This run uses the IHP SG13G2 PDK with a modified .lib file. The gates' delay, capacitance and power values were changed, so the results differ from those of the original IHP SG13G2. The other PDK files (.lef, .gds, wire RC) are unchanged.

$ cat src/rtl/fp_addsub_pipe_if.sv
// Operand/result bundle for fp_addsub_pipe. The master side issues operands and consumes results.
// An operand transfers when start && ready_out; a result transfers when valid_out && ready_in.
interface fp_addsub_pipe_if #(
    parameter int EXP_W = 8,
    parameter int MAN_W = 23
);
    localparam int W = 1 + EXP_W + MAN_W;

    logic [W-1:0] op_a;
    logic [W-1:0] op_b;
    logic         op_sub;
    logic [1:0]   round_mode;
    logic         start;
    logic         ready_out;
    logic         valid_out;
    logic         ready_in;
    logic [W-1:0] result;
    logic [4:0]   flags;

    modport master (
        output op_a, op_b, op_sub, round_mode, start, ready_in,
        input  ready_out, valid_out, result, flags
    );

    modport slave (
        input  op_a, op_b, op_sub, round_mode, start, ready_in,
        output ready_out, valid_out, result, flags
    );
endinterface

$ cat src/rtl/fp_addsub_pipe.sv
// 3-stage floating-point add/subtract: S1 classify/swap/align, S2 add/normalise, S3 round/pack.
// Optional flag accumulator (flags_acc/flags_clr) when FP_ADDSUB_STICKY_FLAGS_EN is defined.
module fp_addsub_pipe #(
    parameter int EXP_W = 8,
    parameter int MAN_W = 23
) (
    input  logic clk,
    input  logic rst,
    fp_addsub_pipe_if.slave bus
`ifdef FP_ADDSUB_STICKY_FLAGS_EN
    ,
    input  logic       flags_clr,
    output logic [4:0] flags_acc
`endif
);
    localparam int W   = 1 + EXP_W + MAN_W;
    localparam int FW  = MAN_W + 4;
    localparam int FRW = MAN_W + 1;
    localparam int LZW = $clog2(FW);
    localparam int XW  = ((EXP_W > LZW) ? EXP_W : LZW) + 2;
    localparam logic [EXP_W-1:0] EXP_MAX = '1;
    localparam logic [W-1:0] QNAN = {1'b0, EXP_MAX, 1'b1, {(MAN_W-1){1'b0}}};

    // mx/my/nm layout: {hidden, fraction, guard, round, sticky}
    typedef struct packed {
        logic             valid;
        logic             special;
        logic [W-1:0]     spec_res;
        logic [4:0]       spec_flags;
        logic             sign;
        logic             eff_sub;
        logic [EXP_W-1:0] exp;
        logic [FW-1:0]    mx;
        logic [FW-1:0]    my;
        logic [1:0]       rm;
    } s1_t;

    typedef struct packed {
        logic             valid;
        logic             special;
        logic [W-1:0]     spec_res;
        logic [4:0]       spec_flags;
        logic             sign;
        logic [XW-1:0]    exp;
        logic [FW-1:0]    nm;
        logic [1:0]       rm;
    } s2_t;

    s1_t s1_q, s1_d, s1_n;
    s2_t s2_q, s2_d, s2_n;
    logic [W-1:0] result_q, result_d, result_n;
    logic [4:0]   flags_q, flags_d, flags_n;
    logic         valid_out_q, valid_out_d;
    logic         en;

    assign en            = !valid_out_q || bus.ready_in;
    assign bus.ready_out = en;
    assign bus.valid_out = valid_out_q;
    assign bus.result    = result_q;
    assign bus.flags     = flags_q;

    // S1 signals
    logic [W-1:0]     a, b;
    logic [EXP_W-1:0] a_exp, b_exp, x_exp, y_exp, shift;
    logic             a_nan, b_nan, a_snan, b_snan, a_inf, b_inf, swap, sticky;
    logic [W-2:0]     a_mag, b_mag, x_mag, y_mag;
    logic [FW-1:0]    y_ext, y_al;

    always_comb begin
        a     = bus.op_a;
        b     = {bus.op_b[W-1] ^ bus.op_sub, bus.op_b[W-2:0]};
        a_exp = a[W-2:MAN_W];
        b_exp = b[W-2:MAN_W];
        a_nan  = (a_exp == EXP_MAX) && (a[MAN_W-1:0] != '0);
        b_nan  = (b_exp == EXP_MAX) && (b[MAN_W-1:0] != '0);
        a_snan = a_nan && !a[MAN_W-1];
        b_snan = b_nan && !b[MAN_W-1];
        a_inf  = (a_exp == EXP_MAX) && (a[MAN_W-1:0] == '0);
        b_inf  = (b_exp == EXP_MAX) && (b[MAN_W-1:0] == '0);
        // Subnormals collapse to zero magnitude before the compare
        a_mag = (a_exp == '0) ? '0 : a[W-2:0];
        b_mag = (b_exp == '0) ? '0 : b[W-2:0];
        swap  = b_mag > a_mag;
        x_mag = swap ? b_mag : a_mag;
        y_mag = swap ? a_mag : b_mag;
        x_exp = x_mag[W-2:MAN_W];
        y_exp = y_mag[W-2:MAN_W];
        shift = x_exp - y_exp;
        y_ext = {|y_exp, y_mag[MAN_W-1:0], 3'b000};
        if (32'(shift) >= FW) begin
            y_al   = '0;
            sticky = |y_ext;
        end else begin
            y_al   = y_ext >> shift;
            sticky = |(y_ext & ((FW'(1) << shift) - FW'(1)));
        end

        s1_n.valid      = bus.start;
        s1_n.sign       = swap ? b[W-1] : a[W-1];
        s1_n.eff_sub    = a[W-1] ^ b[W-1];
        s1_n.exp        = x_exp;
        s1_n.mx         = {|x_exp, x_mag[MAN_W-1:0], 3'b000};
        s1_n.my         = y_al | FW'(sticky);
        s1_n.rm         = bus.round_mode;
        s1_n.special    = 1'b1;
        s1_n.spec_res   = QNAN;
        s1_n.spec_flags = '0;
        if (a_nan || b_nan) begin
            s1_n.spec_flags = {a_snan || b_snan, 4'b0000};
        end else if (a_inf && b_inf && (a[W-1] != b[W-1])) begin
            s1_n.spec_flags = 5'b10000;
        end else if (a_inf) begin
            s1_n.spec_res = {a[W-1], EXP_MAX, {MAN_W{1'b0}}};
        end else if (b_inf) begin
            s1_n.spec_res = {b[W-1], EXP_MAX, {MAN_W{1'b0}}};
        end else begin
            s1_n.special  = 1'b0;
            s1_n.spec_res = '0;
        end

        s1_d = s1_q;
        if (en) s1_d = s1_n;
    end

    // S2 signals
    logic [FW:0]   sum;
    logic [XW-1:0] lz, e1;

    always_comb begin
        sum = s1_q.eff_sub ? ({1'b0, s1_q.mx} - {1'b0, s1_q.my})
                           : ({1'b0, s1_q.mx} + {1'b0, s1_q.my});
        e1  = XW'(s1_q.exp);
        lz  = '0;
        for (int i = 0; i < FW; i++) begin
            if (sum[i]) lz = XW'(FW - 1 - i);
        end

        s2_n.valid      = s1_q.valid;
        s2_n.special    = s1_q.special;
        s2_n.spec_res   = s1_q.spec_res;
        s2_n.spec_flags = s1_q.spec_flags;
        s2_n.rm         = s1_q.rm;
        s2_n.sign       = s1_q.sign;
        if (sum[FW]) begin
            s2_n.nm  = sum[FW:1] | FW'(sum[0]);
            s2_n.exp = e1 + XW'(1);
        end else begin
            s2_n.nm  = sum[FW-1:0] << lz;
            s2_n.exp = e1 - lz;
        end
        // Exact cancellation: sign depends only on rounding direction
        if (sum == '0 && s1_q.eff_sub) s2_n.sign = (s1_q.rm == 2'b11);

        s2_d = s2_q;
        if (en) s2_d = s2_n;
    end

    // S3 signals
    logic             tiny, zero, ovf, inexact, inc, to_inf;
    logic [FRW-1:0]   frac_r;
    logic [XW-1:0]    exp_r;

    always_comb begin
        zero    = !s2_q.nm[FW-1];
        tiny    = s2_q.exp[XW-1] || (s2_q.exp == '0);
        inexact = |s2_q.nm[2:0];
        case (s2_q.rm)
            2'b00:   inc = s2_q.nm[2] && (s2_q.nm[1] || s2_q.nm[0] || s2_q.nm[3]);
            2'b01:   inc = 1'b0;
            2'b10:   inc = inexact && !s2_q.sign;
            default: inc = inexact && s2_q.sign;
        endcase
        frac_r = {1'b0, s2_q.nm[FW-2:3]} + FRW'(inc);
        exp_r  = s2_q.exp + XW'(frac_r[MAN_W]);
        ovf    = exp_r >= XW'(EXP_MAX);
        to_inf = (s2_q.rm == 2'b00) || (s2_q.rm == 2'b10 && !s2_q.sign) ||
                 (s2_q.rm == 2'b11 && s2_q.sign);

        if (s2_q.special) begin
            result_n = s2_q.spec_res;
            flags_n  = s2_q.spec_flags;
        end else if (zero) begin
            result_n = {s2_q.sign, {(W-1){1'b0}}};
            flags_n  = 5'b00000;
        end else if (tiny) begin
            result_n = {s2_q.sign, {(W-1){1'b0}}};
            flags_n  = 5'b00011;
        end else if (ovf) begin
            result_n = to_inf ? {s2_q.sign, EXP_MAX, {MAN_W{1'b0}}}
                              : {s2_q.sign, EXP_MAX - 1'b1, {MAN_W{1'b1}}};
            flags_n  = 5'b00101;
        end else begin
            result_n = {s2_q.sign, exp_r[EXP_W-1:0], frac_r[MAN_W-1:0]};
            flags_n  = {4'b0000, inexact};
        end

        result_d    = result_q;
        flags_d     = flags_q;
        valid_out_d = valid_out_q;
        if (en) begin
            result_d    = result_n;
            flags_d     = flags_n;
            valid_out_d = s2_q.valid;
        end
    end

    always_ff @(posedge clk) begin
        if (rst) begin
            s1_q        <= '0;
            s2_q        <= '0;
            result_q    <= '0;
            flags_q     <= '0;
            valid_out_q <= 1'b0;
        end else begin
            s1_q        <= s1_d;
            s2_q        <= s2_d;
            result_q    <= result_d;
            flags_q     <= flags_d;
            valid_out_q <= valid_out_d;
        end
    end

`ifdef FP_ADDSUB_STICKY_FLAGS_EN
    logic [4:0] flags_acc_q, flags_acc_d;

    always_comb begin
        flags_acc_d = flags_acc_q;
        if (valid_out_q && bus.ready_in) flags_acc_d = flags_acc_q | flags_q;
        if (flags_clr) flags_acc_d = '0;
    end

    always_ff @(posedge clk) begin
        if (rst) flags_acc_q <= '0;
        else     flags_acc_q <= flags_acc_d;
    end

    assign flags_acc = flags_acc_q;
`endif
endmodule

$ cat src/flat_wrapper.sv
// flat-port wrapper written by rule: the top's interface ports become plain ports
module fp_addsub_pipe_flat 
#(
    parameter int EXP_W = 8,
    parameter int MAN_W = 23
)
  (clk, rst, bus_op_a, bus_op_b, bus_op_sub, bus_round_mode, bus_start, bus_ready_in, bus_ready_out, bus_valid_out, bus_result, bus_flags);
  fp_addsub_pipe_if #(.EXP_W(EXP_W), .MAN_W(MAN_W)) bus_i ();
  input  logic clk;
  input  logic rst;
  input wire logic [$bits(bus_i.op_a)-1:0] bus_op_a;
  input wire logic [$bits(bus_i.op_b)-1:0] bus_op_b;
  input wire logic [$bits(bus_i.op_sub)-1:0] bus_op_sub;
  input wire logic [$bits(bus_i.round_mode)-1:0] bus_round_mode;
  input wire logic [$bits(bus_i.start)-1:0] bus_start;
  input wire logic [$bits(bus_i.ready_in)-1:0] bus_ready_in;
  output wire logic [$bits(bus_i.ready_out)-1:0] bus_ready_out;
  output wire logic [$bits(bus_i.valid_out)-1:0] bus_valid_out;
  output wire logic [$bits(bus_i.result)-1:0] bus_result;
  output wire logic [$bits(bus_i.flags)-1:0] bus_flags;
  assign bus_i.op_a = bus_op_a;
  assign bus_i.op_b = bus_op_b;
  assign bus_i.op_sub = bus_op_sub;
  assign bus_i.round_mode = bus_round_mode;
  assign bus_i.start = bus_start;
  assign bus_i.ready_in = bus_ready_in;
  assign bus_ready_out = bus_i.ready_out;
  assign bus_valid_out = bus_i.valid_out;
  assign bus_result = bus_i.result;
  assign bus_flags = bus_i.flags;
  fp_addsub_pipe #(.EXP_W(EXP_W), .MAN_W(MAN_W)) u_core (.clk(clk), .rst(rst), .bus(bus_i));
endmodule
$ cat config.mk
export PLATFORM = ihp-sg13g2
export DESIGN_NAME = fp_addsub_pipe_flat
export DESIGN_NICKNAME = d
export VERILOG_FILES = /design/src/rtl/fp_addsub_pipe_if.sv /design/src/rtl/fp_addsub_pipe.sv /design/src/flat_wrapper.sv
export SDC_FILE = /design/constraint.sdc
export NUM_CORES = 1
export LEC_CHECK = 0
export ABC_AREA = 0
export ABC_CLOCK_PERIOD_IN_PS = 4000
export BUFFER_PORTS_ARGS = -buffer_cell sg13g2_buf_4
export CORE_MARGIN = 25
export CORE_UTILIZATION = 40
export CTS_BUF_LIST = sg13g2_buf_2
export DETAILED_ROUTE_END_ITERATION = 8
export GPL_TIMING_DRIVEN = 0
export LIB_FILES = /design/modified/sg13g2_stdcell_typ_1p20V_25C.lib
export MAX_ROUTING_LAYER = Metal4
export SYNTH_ARGS = -nofsm -noshare
export SYNTH_HDL_FRONTEND = slang
export SYNTH_SLANG_ARGS = --single-unit
$ cat constraint.sdc
create_clock -name clk -period 4 [get_ports clk]
set_input_delay 0.4 -clock clk [delete_from_list [all_inputs] [get_ports clk]]
set_output_delay 0.4 -clock clk [all_outputs]
set_load 0.01 [all_outputs]
$ cat ihp-sg13g2_excerpts/config.mk
# Some lines of ihp-sg13g2/config.mk
# A value set with ?= is a default, which the design's own settings replace.
export DONT_USE_CELLS += \
sg13g2_lgcp_1 \
sg13g2_sighold \
sg13g2_slgcp_1 \
sg13g2_dfrbp_2
export IO_PLACER_V ?= Metal2
export IO_PLACER_H ?= Metal3
export MIN_ROUTING_LAYER    ?= Metal2
export MAX_ROUTING_LAYER    ?= Metal5
$ cat ihp-sg13g2_excerpts/tech.lef
# Some lines of ihp-sg13g2/lef/sg13g2_tech.lef
LAYER Metal1
  TYPE ROUTING ;
  DIRECTION HORIZONTAL ;
  PITCH 0.42 ;
  WIDTH 0.16 ;
END Metal1
LAYER Metal2
  TYPE ROUTING ;
  DIRECTION VERTICAL ;
  PITCH 0.48 ;
  WIDTH 0.20 ;
END Metal2
LAYER Metal3
  TYPE ROUTING ;
  DIRECTION HORIZONTAL ;
  PITCH 0.42 ;
  WIDTH 0.20 ;
END Metal3
LAYER Metal4
  TYPE ROUTING ;
  DIRECTION VERTICAL ;
  PITCH 0.48 ;
  WIDTH 0.20 ;
END Metal4
LAYER Metal5
  TYPE ROUTING ;
  DIRECTION HORIZONTAL ;
  PITCH 0.42 ;
  WIDTH 0.20 ;
END Metal5
# Some lines of ihp-sg13g2/lef/sg13g2_stdcell.lef
SITE CoreSite
  CLASS CORE ;
  SIZE 0.48 BY 3.78 ;
END CoreSite
$ cat ihp-sg13g2_excerpts/setRC.tcl
# Some lines of ihp-sg13g2/setRC.tcl
# kohm/um and pF/um, for estimates until the routed wires are extracted.
set_layer_rc -layer Metal2 -resistance 2.53519E-03 -capacitance 1.69121E-04
set_layer_rc -layer Metal3 -resistance 1.54329E-03 -capacitance 1.82832E-04
set_layer_rc -layer Metal4 -resistance 6.31424E-04 -capacitance 1.66454E-04
set_layer_rc -layer Metal5 -resistance 6.84051E-04 -capacitance 8.57431E-05
set_wire_rc -signal -resistance 2.07259E-03 -capacitance 1.73072E-04
set_wire_rc -clock -resistance 2.48603E-03 -capacitance 1.44812E-04
$ cat ihp-sg13g2_excerpts/modified/cells.lib
/* Modified .lib (not the original IHP SG13G2 values) */
/* An excerpt, not the whole library; the values are the modified ones that the flow read. Cells:
   for some kinds of gate, the type with the most instances after synthesis (run 1). It also covers
   part of the worst setup path after synthesis (run 1). Delay tables are given for some arcs of
   that path, cut to the rows and columns near its slews and loads. Where several tables fit an
   arc's edges, the slowest sets its delay; tables that set no delay on this path are left out.
   Further tables are examples, with their first few index points only. Other cells, attributes and
   tables are omitted. */
/* /design/modified/sg13g2_stdcell_typ_1p20V_25C.lib (modified) */
library (sg13g2_stdcell_typ_1p20V_25C) {
  delay_model : table_lookup;
  capacitive_load_unit (1,pf);
  leakage_power_unit : "1pW";
  time_unit : "1ns";
  voltage_unit : "1V";
  nom_voltage : 1.2;
  power_lut_template (POWER_7x7ds1) {
    variable_1 : input_transition_time;
    variable_2 : total_output_net_capacitance;
  }
  lu_table_template (TIMING_DELAY_7x7ds1) {
    variable_1 : input_net_transition;
    variable_2 : total_output_net_capacitance;
  }
  power_lut_template (passive_POWER_7x1ds1) {
    variable_1 : input_transition_time;
  }
  cell (sg13g2_a21oi_1) {
    area : 9.072;
    cell_leakage_power : 153.399;
    pin (Y) {
      direction : "output";
      function : "!((A1*A2)+B1)";
    }
    pin (A1) {
      direction : "input";
      capacitance : 0.00352629;
    }
    pin (A2) {
      direction : "input";
      capacitance : 0.0035679;
    }
    pin (B1) {
      direction : "input";
      capacitance : 0.0033676;
    }
  }
  cell (sg13g2_a22oi_1) {
    area : 10.8486;
    pin (Y) {
      direction : "output";
      function : "!((A1*A2)+(B1*B2))";
      timing () {
        related_pin : "A1";
        timing_sense : negative_unate;
        timing_type : combinational;
        when : "(A2 * B1)";
        cell_rise (TIMING_DELAY_7x7ds1) {
          index_1 ("0.0186, 0.0966");
          index_2 ("0.001, 0.0234");
          values ( \
            "0.0367712, 0.126174", \
            "0.055779, 0.148822" \
          );
        }
      }
    }
    pin (A1) {
      direction : "input";
      capacitance : 0.00363122;
    }
    pin (A2) {
      direction : "input";
      capacitance : 0.00362196;
    }
    pin (B1) {
      direction : "input";
      capacitance : 0.00355431;
    }
    pin (B2) {
      direction : "input";
      capacitance : 0.00352801;
    }
  }
  cell (sg13g2_and2_1) {
    area : 9.072;
    cell_leakage_power : 145.867;
    pin (X) {
      direction : "output";
      function : "(A*B)";
      timing () {
        related_pin : "B";
        timing_sense : positive_unate;
        timing_type : combinational;
        cell_rise (TIMING_DELAY_7x7ds1) {
          index_1 ("0.0186, 0.0966");
          index_2 ("0.001, 0.0234, 0.039");
          values ( \
            "0.0588175, 0.115957, 0.152137", \
            "0.0844791, 0.142274, 0.1785" \
          );
        }
      }
    }
    pin (A) {
      direction : "input";
      capacitance : 0.0033816;
    }
    pin (B) {
      direction : "input";
      capacitance : 0.00337304;
    }
  }
  cell (sg13g2_buf_1) {
    area : 7.2576;
    cell_leakage_power : 114.73;
    pin (X) {
      direction : "output";
      function : "A";
    }
    pin (A) {
      direction : "input";
      capacitance : 0.00196915;
    }
  }
  cell (sg13g2_buf_4) {
    area : 14.5152;
    pin (X) {
      direction : "output";
      function : "A";
      timing () {
        related_pin : "A";
        timing_sense : positive_unate;
        timing_type : combinational;
        cell_fall (TIMING_DELAY_7x7ds1) {
          index_1 ("0.0186, 0.0966");
          index_2 ("0.001, 0.0936, 0.156");
          values ( \
            "0.0418379, 0.0848528, 0.10858", \
            "0.0668962, 0.110587, 0.134419" \
          );
        }
      }
    }
    pin (A) {
      direction : "input";
      capacitance : 0.00322087;
    }
  }
  cell (sg13g2_dfrbpq_1) {
    area : 48.9888;
    cell_leakage_power : 740.248;
    pin (Q) {
      direction : "output";
      function : "IQ";
      timing () {
        related_pin : "CLK";
        timing_sense : non_unate;
        timing_type : rising_edge;
        cell_rise (TIMING_DELAY_7x7ds1) {
          index_1 ("0.0186, 0.0966");
          index_2 ("0.001, 0.0234");
          values ( \
            "0.146933, 0.208263", \
            "0.18225, 0.24412" \
          );
        }
      }
    }
    pin (CLK) {
      direction : "input";
      capacitance : 0.00326822;
      internal_power () {
        rise_power (passive_POWER_7x1ds1) {
          index_1 ("0.0186, 0.0966");
          values ( \
            "0.0086165, 0.00831519" \
          );
        }
      }
    }
    pin (D) {
      direction : "input";
      capacitance : 0.00167515;
    }
    pin (RESET_B) {
      direction : "input";
      capacitance : 0.00600226;
    }
    ff (IQ,IQN) {
      clear : "RESET_B'";
      clocked_on : "CLK";
      next_state : "D";
    }
  }
  cell (sg13g2_inv_1) {
    area : 5.4432;
    cell_leakage_power : 91.9847;
    pin (Y) {
      direction : "output";
      function : "!(A)";
      timing () {
        related_pin : "A";
        timing_sense : negative_unate;
        timing_type : combinational;
        cell_rise (TIMING_DELAY_7x7ds1) {
          index_1 ("0.0186, 0.0966");
          index_2 ("0.001, 0.0234, 0.039");
          values ( \
            "0.0113106, 0.0466933, 0.0704754", \
            "0.0219084, 0.0700585, 0.0947881" \
          );
        }
      }
    }
    pin (A) {
      direction : "input";
      capacitance : 0.00352696;
    }
  }
  cell (sg13g2_mux2_1) {
    area : 18.144;
    cell_leakage_power : 325.167;
    pin (X) {
      direction : "output";
      function : "(!S*A0)+(S*A1)";
      timing () {
        related_pin : "S";
        timing_sense : negative_unate;
        timing_type : combinational;
        when : "(A0 * !A1)";
        cell_rise (TIMING_DELAY_7x7ds1) {
          index_1 ("0.0186, 0.0966");
          index_2 ("0.001, 0.0234");
          values ( \
            "0.0808934, 0.129363", \
            "0.104204, 0.152746" \
          );
        }
      }
      internal_power () {
        related_pin : "S";
        rise_power (POWER_7x7ds1) {
          index_1 ("0.0186, 0.0966, 0.174");
          index_2 ("0.001, 0.0234, 0.039");
          values ( \
            "0.00780602, 0.00813334, 0.00815699", \
            "0.00772747, 0.00803819, 0.00808841", \
            "0.00770064, 0.00795047, 0.00800344" \
          );
        }
      }
    }
    pin (A0) {
      direction : "input";
      capacitance : 0.00333666;
    }
    pin (A1) {
      direction : "input";
      capacitance : 0.00346153;
    }
    pin (S) {
      direction : "input";
      capacitance : 0.00606037;
    }
  }
  cell (sg13g2_nand2_1) {
    area : 7.2576;
    cell_leakage_power : 103.994;
    pin (Y) {
      direction : "output";
      function : "!(A*B)";
    }
    pin (A) {
      direction : "input";
      capacitance : 0.00360741;
    }
    pin (B) {
      direction : "input";
      capacitance : 0.00372265;
    }
  }
  cell (sg13g2_nand3_1) {
    area : 9.072;
    pin (Y) {
      direction : "output";
      function : "!(A*B*C)";
      timing () {
        related_pin : "B";
        timing_sense : negative_unate;
        timing_type : combinational;
        cell_fall (TIMING_DELAY_7x7ds1) {
          index_1 ("0.0186, 0.0966, 0.174");
          index_2 ("0.001, 0.0234");
          values ( \
            "0.02879, 0.101867", \
            "0.0428225, 0.120455", \
            "0.0520759, 0.13749" \
          );
        }
      }
    }
    pin (A) {
      direction : "input";
      capacitance : 0.00359971;
    }
    pin (B) {
      direction : "input";
      capacitance : 0.00376186;
    }
    pin (C) {
      direction : "input";
      capacitance : 0.00372396;
    }
  }
  cell (sg13g2_nor2_1) {
    area : 7.2576;
    cell_leakage_power : 63.0219;
    pin (Y) {
      direction : "output";
      function : "!(A+B)";
      internal_power () {
        related_pin : "B";
        rise_power (POWER_7x7ds1) {
          index_1 ("0.0186, 0.0966");
          index_2 ("0.001, 0.0234");
          values ( \
            "0.0019538, 0.00231924", \
            "0.00188083, 0.00209769" \
          );
        }
      }
    }
    pin (A) {
      direction : "input";
      capacitance : 0.00343597;
    }
    pin (B) {
      direction : "input";
      capacitance : 0.00329854;
    }
  }
  cell (sg13g2_nor4_1) {
    area : 10.8864;
    pin (Y) {
      direction : "output";
      function : "!(A+B+C+D)";
      timing () {
        related_pin : "B";
        timing_sense : negative_unate;
        timing_type : combinational;
        cell_rise (TIMING_DELAY_7x7ds1) {
          index_1 ("0.0186, 0.0966, 0.174");
          index_2 ("0.001, 0.0234");
          values ( \
            "0.0799006, 0.272028", \
            "0.0979452, 0.290957", \
            "0.110012, 0.30608" \
          );
        }
      }
    }
    pin (A) {
      direction : "input";
      capacitance : 0.00337503;
    }
    pin (B) {
      direction : "input";
      capacitance : 0.00339339;
    }
    pin (C) {
      direction : "input";
      capacitance : 0.00335873;
    }
    pin (D) {
      direction : "input";
      capacitance : 0.00320083;
    }
  }
  cell (sg13g2_o21ai_1) {
    area : 9.072;
    cell_leakage_power : 140.57;
    pin (Y) {
      direction : "output";
      function : "!((A1+A2)*B1)";
      timing () {
        related_pin : "A1";
        timing_sense : negative_unate;
        timing_type : combinational;
        cell_rise (TIMING_DELAY_7x7ds1) {
          index_1 ("0.0186, 0.0966");
          index_2 ("0.001, 0.0234");
          values ( \
            "0.0581521, 0.194555", \
            "0.082953, 0.222748" \
          );
        }
      }
    }
    pin (A1) {
      direction : "input";
      capacitance : 0.0032704;
    }
    pin (A2) {
      direction : "input";
      capacitance : 0.00324038;
    }
    pin (B1) {
      direction : "input";
      capacitance : 0.00311334;
    }
  }
  cell (sg13g2_or2_1) {
    area : 9.072;
    cell_leakage_power : 165.449;
    pin (X) {
      direction : "output";
      function : "(A+B)";
    }
    pin (A) {
      direction : "input";
      capacitance : 0.002765;
    }
    pin (B) {
      direction : "input";
      capacitance : 0.00257277;
    }
  }
  cell (sg13g2_or4_1) {
    area : 14.5152;
    pin (X) {
      direction : "output";
      function : "(A+B+C+D)";
      timing () {
        related_pin : "A";
        timing_sense : positive_unate;
        timing_type : combinational;
        cell_fall (TIMING_DELAY_7x7ds1) {
          index_1 ("0.0186, 0.0966, 0.174");
          index_2 ("0.001, 0.0234");
          values ( \
            "0.115521, 0.169441", \
            "0.131756, 0.185663", \
            "0.143467, 0.197762" \
          );
        }
      }
    }
    pin (A) {
      direction : "input";
      capacitance : 0.00289839;
    }
    pin (B) {
      direction : "input";
      capacitance : 0.00279681;
    }
    pin (C) {
      direction : "input";
      capacitance : 0.00276012;
    }
    pin (D) {
      direction : "input";
      capacitance : 0.00266816;
    }
  }
  cell (sg13g2_tiehi) {
    area : 7.2576;
    cell_leakage_power : 88.2605;
    pin (L_HI) {
      direction : "output";
      function : "1";
    }
  }
  cell (sg13g2_xnor2_1) {
    area : 14.5152;
    cell_leakage_power : 276.569;
    pin (Y) {
      direction : "output";
      function : "!(A^B)";
      timing () {
        related_pin : "A";
        timing_sense : non_unate;
        timing_type : combinational;
        cell_rise (TIMING_DELAY_7x7ds1) {
          index_1 ("0.0186, 0.0966, 0.174");
          index_2 ("0.001, 0.0234");
          values ( \
            "0.0364454, 0.124898", \
            "0.0548983, 0.146451", \
            "0.0663616, 0.165066" \
          );
        }
      }
    }
    pin (A) {
      direction : "input";
      capacitance : 0.00545314;
    }
    pin (B) {
      direction : "input";
      capacitance : 0.00493566;
    }
  }
}
Results with the modified .lib:
# ---- Use of the excerpt's cells after synthesis (run 1)
# cell_type n total_area_um2
set synth_cell_usage {}
lappend synth_cell_usage {nor2_1 310 2249.9}
lappend synth_cell_usage {a21oi_1 245 2222.6}
lappend synth_cell_usage {nand2_1 241 1749.1}
lappend synth_cell_usage {o21ai_1 233 2113.8}
lappend synth_cell_usage {buf_1 226 1640.2}
lappend synth_cell_usage {dfrbpq_1 150 7348.3}
lappend synth_cell_usage {mux2_1 132 2395.0}
lappend synth_cell_usage {inv_1 95 517.1}
lappend synth_cell_usage {nand3_1 84 762.0}
lappend synth_cell_usage {a22oi_1 71 770.3}
lappend synth_cell_usage {and2_1 50 453.6}
lappend synth_cell_usage {buf_4 47 682.2}
lappend synth_cell_usage {xnor2_1 44 638.7}
lappend synth_cell_usage {or2_1 43 390.1}
lappend synth_cell_usage {nor4_1 41 446.3}
lappend synth_cell_usage {or4_1 7 101.6}
lappend synth_cell_usage {tiehi 1 7.3}
lappend synth_cell_usage {{types not in the excerpt (24)} 588 6989.1}
lappend synth_cell_usage {{all cells} 2608 31477.2}

# ---- Cell delays on the worst setup path before layout (run 1)
# No wires, ideal clock.
dict set report synth_launch {
  path_kind {input port to flip-flop}
  input_arrival_ns 0.4000
}
# cell_type pins edge_in_out in_slew_ns load_pF cell_delay_ns out_arrival_ns
set synth_arcs {}
lappend synth_arcs {buf_2 A->X fall->fall 0.0000 0.0359 0.0664 0.4664}
lappend synth_arcs {or4_1 A->X fall->fall 0.0442 0.0019 0.1231 0.5895}
lappend synth_arcs {buf_1 A->X fall->fall 0.0240 0.0061 0.0453 0.6348}
lappend synth_arcs {buf_4 A->X fall->fall 0.0198 0.0301 0.0557 0.6906}
lappend synth_arcs {o21ai_1 A2->Y fall->rise 0.0252 0.0023 0.0611 0.7517}
lappend synth_arcs {buf_2 A->X rise->rise 0.0530 0.0181 0.0663 0.8180}
lappend synth_arcs {a21oi_1 B1->Y rise->fall 0.0330 0.0034 0.0220 0.8400}
lappend synth_arcs {nor4_1 B->Y fall->rise 0.0315 0.0034 0.1035 0.9435}
lappend synth_arcs {and3_1 B->X rise->rise 0.0885 0.0068 0.1215 1.0650}
lappend synth_arcs {and4_1 D->X rise->rise 0.0393 0.0075 0.1420 1.2070}
lappend synth_arcs {nand3_1 B->Y rise->fall 0.0469 0.0037 0.0428 1.2498}
lappend synth_arcs {a22oi_1 A1->Y fall->rise 0.0312 0.0034 0.0493 1.2991}
lappend synth_arcs {{(+3 left out)} -- -- -- -- -- --}
lappend synth_arcs {buf_2 A->X fall->fall 0.0199 0.0292 0.0667 1.6499}
lappend synth_arcs {mux2_1 S->X fall->rise 0.0379 0.0023 0.0895 1.7394}
lappend synth_arcs {buf_2 A->X rise->rise 0.0207 0.0182 0.0559 1.7953}
lappend synth_arcs {and2_1 B->X rise->rise 0.0325 0.0060 0.0760 1.8713}
lappend synth_arcs {buf_4 A->X rise->rise 0.0334 0.0355 0.0717 1.9430}
lappend synth_arcs {and3_1 C->X rise->rise 0.0351 0.0036 0.0979 2.0409}
lappend synth_arcs {a21oi_1 A2->Y rise->fall 0.0300 0.0032 0.0391 2.0801}
lappend synth_arcs {a221oi_1 C1->Y fall->rise 0.0317 0.0033 0.0565 2.1366}
lappend synth_arcs {a21o_1 A2->X rise->rise 0.0772 0.0036 0.0802 2.2167}
lappend synth_arcs {a22oi_1 B2->Y rise->fall 0.0214 0.0032 0.0304 2.2471}
lappend synth_arcs {o21ai_1 A1->Y fall->rise 0.0387 0.0036 0.0805 2.3277}
lappend synth_arcs {a221oi_1 B2->Y rise->fall 0.0642 0.0017 0.0480 2.3756}
dict set report synth_capture {
  arrival_ns 2.3756
  t_required_ns 3.8806
  path_slack_ns 1.5050
}

Results with the modified .lib:
==> results of run 1 <==
[final timing paths]
kind                                          start                           endpoint  slack, ns  cells past startpoint
setup / recovery                       bus_op_b[24]       u_core.s1_q[10]$_SDFFE_PP0P_       0.58                     29
hold / removal                            bus_start      u_core.s1_q[104]$_SDFFE_PP0P_       0.22                      3
setup reg to reg       u_core.s1_q[64]$_SDFFE_PP0P_       u_core.s2_q[39]$_SDFFE_PP0P_       0.74                     26
hold reg to reg   u_core.bus.result[9]$_SDFFE_PP0P_  u_core.bus.result[9]$_SDFFE_PP0P_       0.25                      2
[power by group through the flow]
stage	Combinational (mW)	Sequential [mW]	Clock [mW]
finish	2.78	1.81	0.692
global route	3.00	1.82	0.762
CTS	2.71	1.81	0.692
detailed placement	2.70	1.83	0
global placement	2.58	1.82	0
floorplan	1.95	1.82	0
[flip-flops by register name, summed over array words and instances (netlist names)]
register and cells:
u_core.bus.valid_out 1, u_core.bus.flags 4, u_core.bus.result 32, u_core.e1 8
u_core.s2_q 45, u_core.s1_q 60
[worst register-to-register path: stages (launching register included)]
cell      delay [ns]
dfrbpq_1        0.18
buf_1           0.07
buf_1           0.14
buf_2           0.09
buf_1           0.13
buf_2           0.09
buf_1           0.14
buf_1           0.13
buf_1           0.16
buf_1           0.12
buf_1           0.13
nand2_1         0.04
a21o_1          0.08
a21o_1          0.07
mux2_1          0.10
xnor2_1         0.13
nand2_1         0.07
o21ai_1         0.10
buf_4           0.09
buf_1           0.16
buf_2           0.10
buf_1           0.17
mux4_1          0.17
nor4_2          0.20
and4_1          0.21
a21oi_1         0.04
a21oi_1         0.05
[per-stage QoR]
stage	power [mW]	utilization
CTS	5.21	0.455
floorplan	3.78	-
detailed placement	4.53	0.449
global placement	4.40	0.434
global route	5.58	0.455
finish	5.28	0.455
[placed cells by master, fill, tap and decap left out, types with 58 or more instances in the layout]
cell	netlist	final
buf_1	226	387
nor2_1	310	310
a21oi_1	245	245
nand2_1	241	241
o21ai_1	233	233
dfrbpq_1	150	150
tiehi	1	150
mux2_1	132	132
buf_2	82	131
buf_4	47	111
nor3_1	107	107
inv_1	95	105
nand3_1	84	84
a221oi_1	73	73
a22oi_1	71	71
nor2b_1	58	58
[area by class of cell]
| cell class | count | area share |
|---|---|---|
| plain buffers | 365 | 0.0945 |
| tie cells | 151 | 0.0312 |
| repair buffers | 225 | 0.0596 |
| diodes | 1 | 0.000155 |
| flip-flops and latches | 150 | 0.209 |
| clock buffers | 49 | 0.0126 |
| inverters | 95 | 0.0147 |
| clock inverters | 10 | 0.00155 |
| multi-input cells | 1996 | 0.577 |
[layer usage]
metal,global-route usage,vias to the layer above,wire (um)
Metal5,-,-,0
Metal4,0.00783,0,7880
Metal3,0.189,1105,44400
Metal2,0.265,9514,43700
Metal1,-,9774,-
[kinds of logic after synthesis]
| kind of cell | share of synthesized area |
|---|---|
| DFF | 0.233 |
| xor gates and xnor gates | 0.0364 |
| muxes | 0.0870 |
| AOI/OAI and AO/OA | 0.216 |
| buffers and inverters | 0.122 |
| and+or+nand+nor | 0.304 |
| other | 0.000461 |
==> reports/metrics.csv, run 1 <==
stage;metric;value;unit
status;status;finished with violations;
status;failing checks;fanout limit;
job;Max Cap Violations;0;
power;leak pwr;4000;nW
timing;Worst-Margin Slew;0.365;ns
critical_path;Setup crit start kind;primary input;
final_layout;multi-input logic area;20300;sq um
timing;RSZ-0062 raised after global routing;no;
global_route;largest net degree at the start of global routing;17;
clock_tree;CTS resizes;0;
yosys;synthesized cell area;31500;sq um
clock_tree;Post-CTS Setup Repair Bufs;0;
timing;Period Utilization, post-route;0.855;
critical_path;CP Class;in2reg;
timing;pins over their fanout limit;1;
global_route;first-pass GRT wire length;144;mm
placed_design;pre-CTS WS;0.387;ns
routing;drt pass-1 iters;5;
min_path;HP Class;in2reg;
critical_path;CP Buf/Inv Count;13;
yosys;most instantiated library cell after synthesis;nor2_1;
timing;Max Fclk;0.292;GHz
yosys;top cell type by total area after synthesis;dfrbpq_1;
clock_tree;H-Tree Depth;5;
clock_tree;worst skew pair latency;0.30;ns
die;Taps Inserted;0;
placed_design;RePlAce Congestion;0.673;
critical_path;slowest stage delay, CP;0.24;ns
power;maximum vdd drop;6.76;mV
yosys;Synth Register Bits;150;
timing;Final Hold Fails;0;
clock_tree;Hold Buf Count CTS;0;
critical_path;CP top delay family;buffers and inverters;
yosys;syn_area_per_cell;12.1;sq um
routing;wire per inst;31.6;um
yosys;Seq/Total Area, Yosys;0.233;
timing;Final Max Tran Viols;0;
routing;drt drc;0;
timing;worst hold slack;0.220;ns
yosys;top post-synthesis cells by count;nor2_1 (310), a21oi_1 (245), nand2_1 (241), o21ai_1 (233), buf_1 (226);
power;sequential power share;0.342;
routing;DRT iter0 DRCs;1590;
die;Die Area;109000;sq um
power;combinational fraction of design power;0.527;
die;Initial Util;0.408;
global_route;vias in the first global route;19800;
global_route;initial antenna violation count;1;
final_layout;fin cells;3042;
die;row count;73;
routing;DRT Wirelength;96.1;mm
die;Core Area;77200;sq um
power;Power Density;150;nW/um^2
clock_tree;Clock Tree Root;buf_2;
final_layout;Fillers;5059;
final_layout;NumNets Final;3104;
yosys;post-synthesis cell type count;41;
clock_tree;CTS tree;built;
timing;relative slew slack;0.854;
yosys;top_reg_cell synth;dfrbpq_1;
yosys;Synth Warn #;1;
global_route;global route overflow;0;
clock_tree;cts bufs inserted;49;
routing;post-route ant nets;0;
placed_design;DP Wirelength;81.1;mm
routing;vias per cell;6.70;
routing;vias;20400;
placed_design;IO buf count;64;
yosys;Synth top area share;0.233;
timing;Post-Route Setup TNS;0;ns
global_route;Tot GR Track Use;0.157;
clock_tree;# clock sinks;150;
critical_path;Worst EP required;4.18;ns
power;Pint;3.09;mW
final_layout;post-route cell area;35200;sq um
final_layout;Area Overhead vs Synth;11.7;%
clock_tree;Reg clk slew, reported paths;0.04;ns
critical_path;Worst Setup End Kind;register;
timing;Period minus WS final;3.42;ns
power;NetSw;2.19;mW
die;Die Ht;331;um
timing;clock skew;0.0140;ns
critical_path;critical-path maximum fanout;8;
placed_design;DP Area;34700;sq um
timing;final worst slack;0.580;ns
power;clock power share;0.131;
final_layout;register area;7350;sq um
timing;Final Setup Violations;0;
critical_path;WP data arrival;3.60;ns
clock_tree;Clock Path Buffers;3;
yosys;largest cells by area after synthesis;dfrbpq_1 (23%), mux2_1 (7.6%), nor2_1 (7.1%);
critical_path;slowest cell on the critical path;nor2_1;
yosys;Cells after Synth;2608;
power;switch share;0.415;
die;Die W;331;um
final_layout;layout cell share with drive strength beyond 1;0.0914;
placed_design;placed insts;2982;
die;# IOs;110;
Note: power is estimated with default switching activity, not from simulation.
==> run 2, diff against run 1 <==
--- a/config.mk
+++ b/config.mk
@@ -16,5 +16,7 @@
 export LIB_FILES = /design/modified/sg13g2_stdcell_typ_1p20V_25C.lib
 export MAX_ROUTING_LAYER = Metal4
+export REMOVE_ABC_BUFFERS = 1
 export SYNTH_ARGS = -nofsm -noshare
 export SYNTH_HDL_FRONTEND = slang
 export SYNTH_SLANG_ARGS = --single-unit
+export TNS_END_PERCENT = 1
==> constraint.sdc (replaced) <==
create_clock -name clk -period 4 [get_ports clk]
set_input_delay 0.4 -clock clk [delete_from_list [all_inputs] [get_ports clk]]
set_output_delay 0.4 -clock clk [all_outputs]
set_load 0.05 [all_outputs]
Results with the modified .lib:
==> run 2 against run 1 <==
Compared with the run above: the flow still finishes with violations (fanout limit); clock skew is 0.019 ns higher; core utilization is 2.6 points lower; clock power is 3% higher; sequential cell count stayed put; design area is 5.6% lower; highest routed layer unchanged; critical path depth is 6 lower; critical endpoint is now u_core.s2_q[39]$_SDFFE_PP0P_; total power is 4.8% lower; via count is 7.5% lower; worst hold slack better by 0.028 ns; worst setup slack worse by 0.21 ns; critical path type is now reg2reg.
==> reports/metrics.csv, run 2 (synthesized netlist as in run 1, its figures left out) <==
stage;metric;value;unit;change
status;status;finished with violations;;unchanged
status;failing checks;fanout limit;;unchanged
die;Initial Util;0.408;;unchanged
die;Core Area;77200;sq um;unchanged
job;Max Cap Violations;0;;unchanged
critical_path;Worst EP required;4.16;ns;was 4.18 ns
power;Power Density;152;nW/um^2;was 150 nW/um^2
global_route;Tot GR Track Use;0.126;;was 0.157
routing;WL Metal3;35.9;mm;was 44.4 mm
final_layout;NumNets Final;2880;;was 3104
global_route;initial antenna violation count;1;;unchanged
routing;wire per inst;27.8;um;was 31.6 um
routing;vias per cell;6.69;;was 6.70
critical_path;slowest stage delay, CP;0.26;ns;was 0.24 ns
timing;Worst-Margin Slew;0.384;ns;was 0.365 ns
clock_tree;H-Tree Depth;5;;unchanged
placed_design;IO buf count;108;;was 64
die;# IOs;110;;unchanged
routing;Metal2 WL;36.7;mm;was 43.7 mm
clock_tree;cts bufs inserted;49;;unchanged
critical_path;Crit path top cell by count;buf_1;;
power;maximum vdd drop;5.82;mV;was 6.76 mV
final_layout;Reg with most FFs;u_core.s1_q;;unchanged
die;Die W;331;um;unchanged
critical_path;Setup crit start kind;register;;was primary input
clock_tree;Reg clk slew, reported paths;0.05;ns;was 0.04 ns
timing;clock skew;0.0333;ns;was 0.0140 ns
timing;RSZ-0062 raised after global routing;no;;unchanged
final_layout;Fillers;5007;;was 5059
clock_tree;CTS tree;built;;unchanged
timing;pins over their fanout limit;1;;unchanged
routing;DRT Wirelength;78.4;mm;was 96.1 mm
final_layout;fin util;0.430;;was 0.455
routing;drt drc;0;;unchanged
timing;worst hold slack;0.248;ns;was 0.220 ns
final_layout;layout cell share with drive strength beyond 1;0.0653;;was 0.0914
timing;Final Hold Fails;0;;unchanged
clock_tree;Hold Buf Count CTS;0;;unchanged
clock_tree;worst skew pair latency;0.29;ns;was 0.30 ns
final_layout;commonest non-fill, non-tap cell in the layout;nor2_1;;was buf_1
critical_path;CP Buf/Inv Count;5;;was 13
timing;Final Max Tran Viols;0;;unchanged
critical_path;Cell Chain, Critical Path;buf_1 > buf_1 > or3_1 > nor3_2 > or2_1 > a22oi_1 > a221oi_1 > a221oi_1 > a221oi_1 > mux2_1 > nor3_2 > a21oi_1 > o21ai_1 > buf_1 > buf_1 > buf_1 > mux4_1 > mux2_1 > nor2b_1 > nor4_2 > and4_1 > a21oi_1 > a21oi_1;;
die;Die Ht;331;um;unchanged
timing;relative slew slack;0.847;;was 0.854
clock_tree;# clock sinks;150;;unchanged
critical_path;flop2flop setup slack;0.37;ns;was 0.74 ns
min_path;HP Class;reg2reg;;was in2reg
critical_path;CP top delay family;compound AO/OA/AOI/OAI gates;;was buffers and inverters
power;leak pwr;4210;nW;was 4000 nW
die;Taps Inserted;0;;unchanged
critical_path;Worst Setup End Kind;register;;unchanged
routing;Metal4 Wirelength;5.83;mm;was 7.88 mm
timing;Post-Route Setup TNS;0;ns;unchanged
timing;Period Utilization, post-route;0.909;;was 0.855
global_route;global route overflow;0;;unchanged
critical_path;slowest cell on the critical path;nor3_2;;was nor2_1
placed_design;DP Wirelength;64.4;mm;was 81.1 mm
critical_path;CP Class;reg2reg;;was in2reg
final_layout;Area Overhead vs Synth;5.43;%;was 11.7%
global_route;first-pass GRT wire length;120;mm;was 144 mm
global_route;vias in the first global route;18200;;was 19800
clock_tree;Clock Tree Root;buf_2;;unchanged
placed_design;RePlAce Congestion;0.647;;was 0.673
routing;drt pass-1 iters;5;;unchanged
timing;Final Setup Violations;0;;unchanged
die;Die Area;109000;sq um;unchanged
routing;DRT iter0 DRCs;1546;;was 1590
global_route;largest net degree at the start of global routing;17;;unchanged
routing;vias;18900;;was 20400
timing;Max Fclk;0.275;GHz;was 0.292 GHz
routing;post-route ant nets;0;;unchanged
clock_tree;Clock Path Buffers;3;;unchanged
routing;uppermost layer routed;Metal4;;unchanged
critical_path;WP data arrival;3.79;ns;was 3.60 ns
critical_path;critical-path maximum fanout;8;;unchanged
final_layout;max FFs per register;60;;unchanged
final_layout;most frequent cells in the layout;nor2_1 (310), buf_1 (258), a21oi_1 (245), nand2_1 (241), o21ai_1 (233);;was buf_1 (387), nor2_1 (310), a21oi_1 (245), nand2_1 (241), o21ai_1 (233)
timing;Period minus WS final;3.63;ns;was 3.42 ns
die;row count;73;;unchanged
[run 2: layer usage]
layer,GRT usage,vias to the layer above
Metal1,-,9338
Metal2,0.218,8663
Metal3,0.148,857
Metal4,0.00763,0
Metal5,-,-
[run 2: timing repair]
item                                    4_1_cts  5_1_grt
gates resized for setup                       0        1
endpoints found under the setup margin        0        2
setup buffers                                 0        0
[run 2: worst paths after layout]
path / endpoint / from / cells after the start
worst max-delay path: u_core.s2_q[39]$_SDFFE_PP0P_ / u_core.s1_q[4]$_SDFFE_PP0P_ / 23
worst min-delay path: u_core.bus.valid_out$_SDFFE_PP0P_ / u_core.s2_q[78]$_SDFFE_PP0P_ / 2
worst max register to register: u_core.s2_q[39]$_SDFFE_PP0P_ / u_core.s1_q[4]$_SDFFE_PP0P_ / 23
worst min register to register: u_core.bus.valid_out$_SDFFE_PP0P_ / u_core.s2_q[78]$_SDFFE_PP0P_ / 2
[run 2: stage by stage]
step	std cells	area, sq um	setup slack [ns]	total power [mW]
2_1_floorplan	2392	29200	-1.28	3.62
3_3_place_gp	2500	30800	-3.11	4.21
3_5_place_dp	2758	32700	0.147	4.30
4_1_cts	2817	33200	0.149	5.00
5_1_grt	2818	33200	0.108	5.34
6_report	2818	33200	0.366	5.03
[run 2: area by class of cell]
cell class,instances,area (sq um),share of cell area
timing repair buffer,366,3440,0.104
multi-input combinational,1996,20300,0.611
antenna,1,5.44,0.000164
tie,151,1100,0.0330
clock buffer,49,445,0.0134
clock inverter,10,54.4,0.00164
inverter,95,517,0.0156
sequential,150,7350,0.221
[run 2: tightest hold or removal path, cell delays in order, from the launching register on]
cell and delay, ns:
dfrbpq_1 0.17, inv_1 0.02, a21oi_1 0.03
[run 2: where the power goes]
part           internal (mW)  switching (mW)  total [mW]
clock                  0.267           0.439       0.710
combinational          0.892            1.53        2.42
sequential              1.76           0.131        1.89
total                   2.92            2.10        5.03
==> run 3, diff against run 2 <==
Settings changed: GPL_TIMING_DRIVEN 0 to unset, MAX_ROUTING_LAYER Metal4 to unset.
Results with the modified .lib:
==> run 3 against run 2 <==
Compared with the run above: the flow still finishes with violations (fanout limit); first-iteration DRC count decreased by 7.4%; worst hold slack got worse by 0.0014 ns; non-clock buffer count fell by 40; critical path type unchanged; critical endpoint is now u_core.s2_q[18]$_SDFFE_PP0P_.
==> reports/metrics.csv, run 3 (synthesized netlist as in run 1, its figures left out) <==
stage;metric;value;unit;change
status;status;finished with violations;;unchanged
status;failing checks;fanout limit;;unchanged
clock_tree;CTS tree;built;;unchanged
clock_tree;H-Tree Depth;5;;unchanged
job;Max Cap Violations;0;;unchanged
global_route;vias in the first global route;17600;;was 18200
timing;Final Hold Fails;0;;unchanged
placed_design;pre-CTS WS;0.722;ns;was 0.147 ns
critical_path;WP data arrival;3.52;ns;was 3.79 ns
power;Power Density;152;nW/um^2;about the same
critical_path;CP top delay family;compound AO/OA/AOI/OAI gates;;unchanged
clock_tree;Reg clk slew, reported paths;0.05;ns;about the same
placed_design;IO buf count;108;;unchanged
critical_path;Worst EP required;4.16;ns;about the same
placed_design;DP Wirelength;62.7;mm;was 64.4 mm
clock_tree;# clock sinks;150;;unchanged
final_layout;commonest non-fill, non-tap cell in the layout;nor2_1;;unchanged
timing;Max Fclk;0.298;GHz;was 0.275 GHz
die;Core Area;77200;sq um;unchanged
die;# IOs;110;;unchanged
routing;post-route ant nets;0;;unchanged
clock_tree;worst skew pair latency;0.28;ns;was 0.29 ns
timing;final worst slack;0.643;ns;was 0.366 ns
die;Initial Util;0.408;;unchanged
timing;Period Utilization, post-route;0.839;;was 0.909
clock_tree;Clock Tree Root;buf_2;;unchanged
critical_path;CP Buf/Inv Count;3;;was 5
global_route;Tot GR Track Use;0.0886;;was 0.126
routing;DRT iter0 DRCs;1432;;was 1546
die;row count;73;;unchanged
power;maximum vdd drop;3.02;mV;was 5.82 mV
final_layout;NumNets Final;2840;;was 2880
timing;Period minus WS final;3.36;ns;was 3.63 ns
routing;Metal4 Wirelength;4.45;mm;was 5.83 mm
global_route;initial antenna violation count;1;;unchanged
critical_path;Setup crit start kind;register;;unchanged
final_layout;Ant. Diodes;0;;was 1
final_layout;max FFs per register;60;;unchanged
timing;relative slew slack;0.809;;was 0.847
timing;Post-Route Setup TNS;0;ns;unchanged
critical_path;CP Class;reg2reg;;unchanged
routing;DRT Wirelength;75.7;mm;was 78.4 mm
final_layout;Reg with most FFs;u_core.s1_q;;unchanged
timing;clock skew;0.0242;ns;was 0.0333 ns
timing;Worst-Margin Slew;0.478;ns;was 0.384 ns
die;Taps Inserted;0;;unchanged
placed_design;RePlAce Congestion;0.524;;was 0.647
timing;RSZ-0062 raised after global routing;no;;unchanged
global_route;first-pass GRT wire length;117;mm;was 120 mm
die;Die Area;109000;sq um;unchanged
final_layout;fin util;0.426;;was 0.430
critical_path;critical-path maximum fanout;8;;unchanged
routing;Metal2 WL;36.7;mm;about the same
clock_tree;Hold Buf Count CTS;0;;unchanged
final_layout;layout cell share with drive strength beyond 1;0.0659;;was 0.0653
critical_path;Worst Setup End Kind;register;;unchanged
placed_design;DP Area;32400;sq um;was 32700 sq um
timing;Final Max Tran Viols;0;;unchanged
routing;drt drc;0;;unchanged
die;Die W;331;um;unchanged
die;Die Ht;331;um;unchanged
final_layout;Area Overhead vs Synth;4.47;%;was 5.43%
clock_tree;Clock Path Buffers;3;;unchanged
min_path;HP Class;in2reg;;was reg2reg
placed_design;placed insts;2718;;was 2758
final_layout;fin cells;2777;;was 2818
global_route;largest net degree at the start of global routing;17;;unchanged
routing;WL Metal3;34.5;mm;was 35.9 mm
clock_tree;cts bufs inserted;49;;unchanged
clock_tree;CTS resizes;0;;unchanged
timing;pins over their fanout limit;1;;unchanged
power;leak pwr;4230;nW;was 4210 nW
global_route;global route overflow;0;;unchanged
critical_path;Cell Chain, Critical Path;or3_1 > nor3_2 > or2_1 > a22oi_1 > a221oi_1 > a221oi_1 > a221oi_1 > mux2_1 > nor3_1 > nand2_1 > o21ai_1 > buf_1 > buf_1 > buf_1 > nand4_1 > o21ai_1 > a21oi_1 > a21oi_1 > o21ai_1 > a21oi_1;;was buf_1 > buf_1 > or3_1 > nor3_2 > or2_1 > a22oi_1 > a221oi_1 > a221oi_1 > a221oi_1 > mux2_1 > nor3_2 > a21oi_1 > o21ai_1 > buf_1 > buf_1 > buf_1 > mux4_1 > mux2_1 > nor2b_1 > nor4_2 > and4_1 > a21oi_1 > a21oi_1
final_layout;most frequent cells in the layout;nor2_1 (310), a21oi_1 (245), nand2_1 (241), o21ai_1 (233), buf_1 (218);;was nor2_1 (310), buf_1 (258), a21oi_1 (245), nand2_1 (241), o21ai_1 (233)
timing;Final Setup Violations;0;;unchanged
critical_path;slowest cell on the critical path;o21ai_1;;was nor3_2
final_layout;Fillers;5031;;was 5007
critical_path;slowest stage delay, CP;0.40;ns;was 0.26 ns
routing;vias per cell;6.64;;was 6.69
clock_tree;Post-CTS Setup Repair Bufs;0;;unchanged
routing;wire per inst;27.3;um;was 27.8 um
routing;drt pass-1 iters;5;;unchanged
routing;vias;18500;;was 18900
final_layout;post-route cell area;32900;sq um;was 33200 sq um
run 3: cell types whose count changed in the layout (fill, tap and decap cells not counted):
cell,change
antennanp,-1
buf_1,-40
nor3_1,+1
nor3_2,-1
run 3: worst paths after layout:
| check | startpoint | end | slack [ns] | cells after the start |
|---|---|---|---|---|
| setup / recovery | u_core.s1_q[3]$_SDFFE_PP0P_ | u_core.s2_q[18]$_SDFFE_PP0P_ | 0.64 | 20 |
| hold / removal | rst | u_core.bus.result[12]$_SDFFE_PP0P_ | 0.25 | 2 |
| setup reg to reg | u_core.s1_q[3]$_SDFFE_PP0P_ | u_core.s2_q[18]$_SDFFE_PP0P_ | 0.64 | 20 |
| hold reg to reg | u_core.bus.result[19]$_SDFFE_PP0P_ | u_core.bus.result[19]$_SDFFE_PP0P_ | 0.25 | 2 |
run 3: metal layers:
layer / track usage / part of all wire / vias to the layer above
Metal5: 0 / 0.0013 / -
Metal4: 0.00121 / 0.059 / 14
Metal3: 0.143 / 0.46 / 706
Metal2: 0.217 / 0.48 / 8486
Metal1: - / - / 9246
run 3: worst register-to-register path: cells and delay by family, from the launching register on:
family                 cells  stage delay (ns)
AO/OA/AOI/OAI             10             1.49
AND/OR/NAND/NOR            6             0.91
buffers and inverters      3             0.44
flip-flops                 1             0.24
multiplexers               1             0.16
run 3: per-stage QoR:
stage | hold WS (ns) | power (mW)
2_1_floorplan | 0.227 | 3.62
3_3_place_gp | 0.236 | 4.23
3_5_place_dp | 0.240 | 4.27
4_1_cts | 0.221 | 4.97
5_1_grt | 0.192 | 5.31
6_report | 0.247 | 5.00
run 3: final cells by class:
cell class | count | area (sq um) | area share
tie cells | 151 | 1100 | 0.0333
repair buffers | 326 | 3150 | 0.0958
clock buffers | 49 | 445 | 0.0135
clock inverters | 10 | 54.4 | 0.00166
multi-input cells | 1996 | 20300 | 0.617
inverters | 95 | 517 | 0.0157
flip-flops and latches | 150 | 7350 | 0.223
run 3: power breakdown:
group / total (mW) / internal, mW / switching [mW]
clock: 0.708 / 0.267 / 0.437
combinational: 2.38 / 0.878 / 1.50
sequential: 1.91 / 1.76 / 0.142
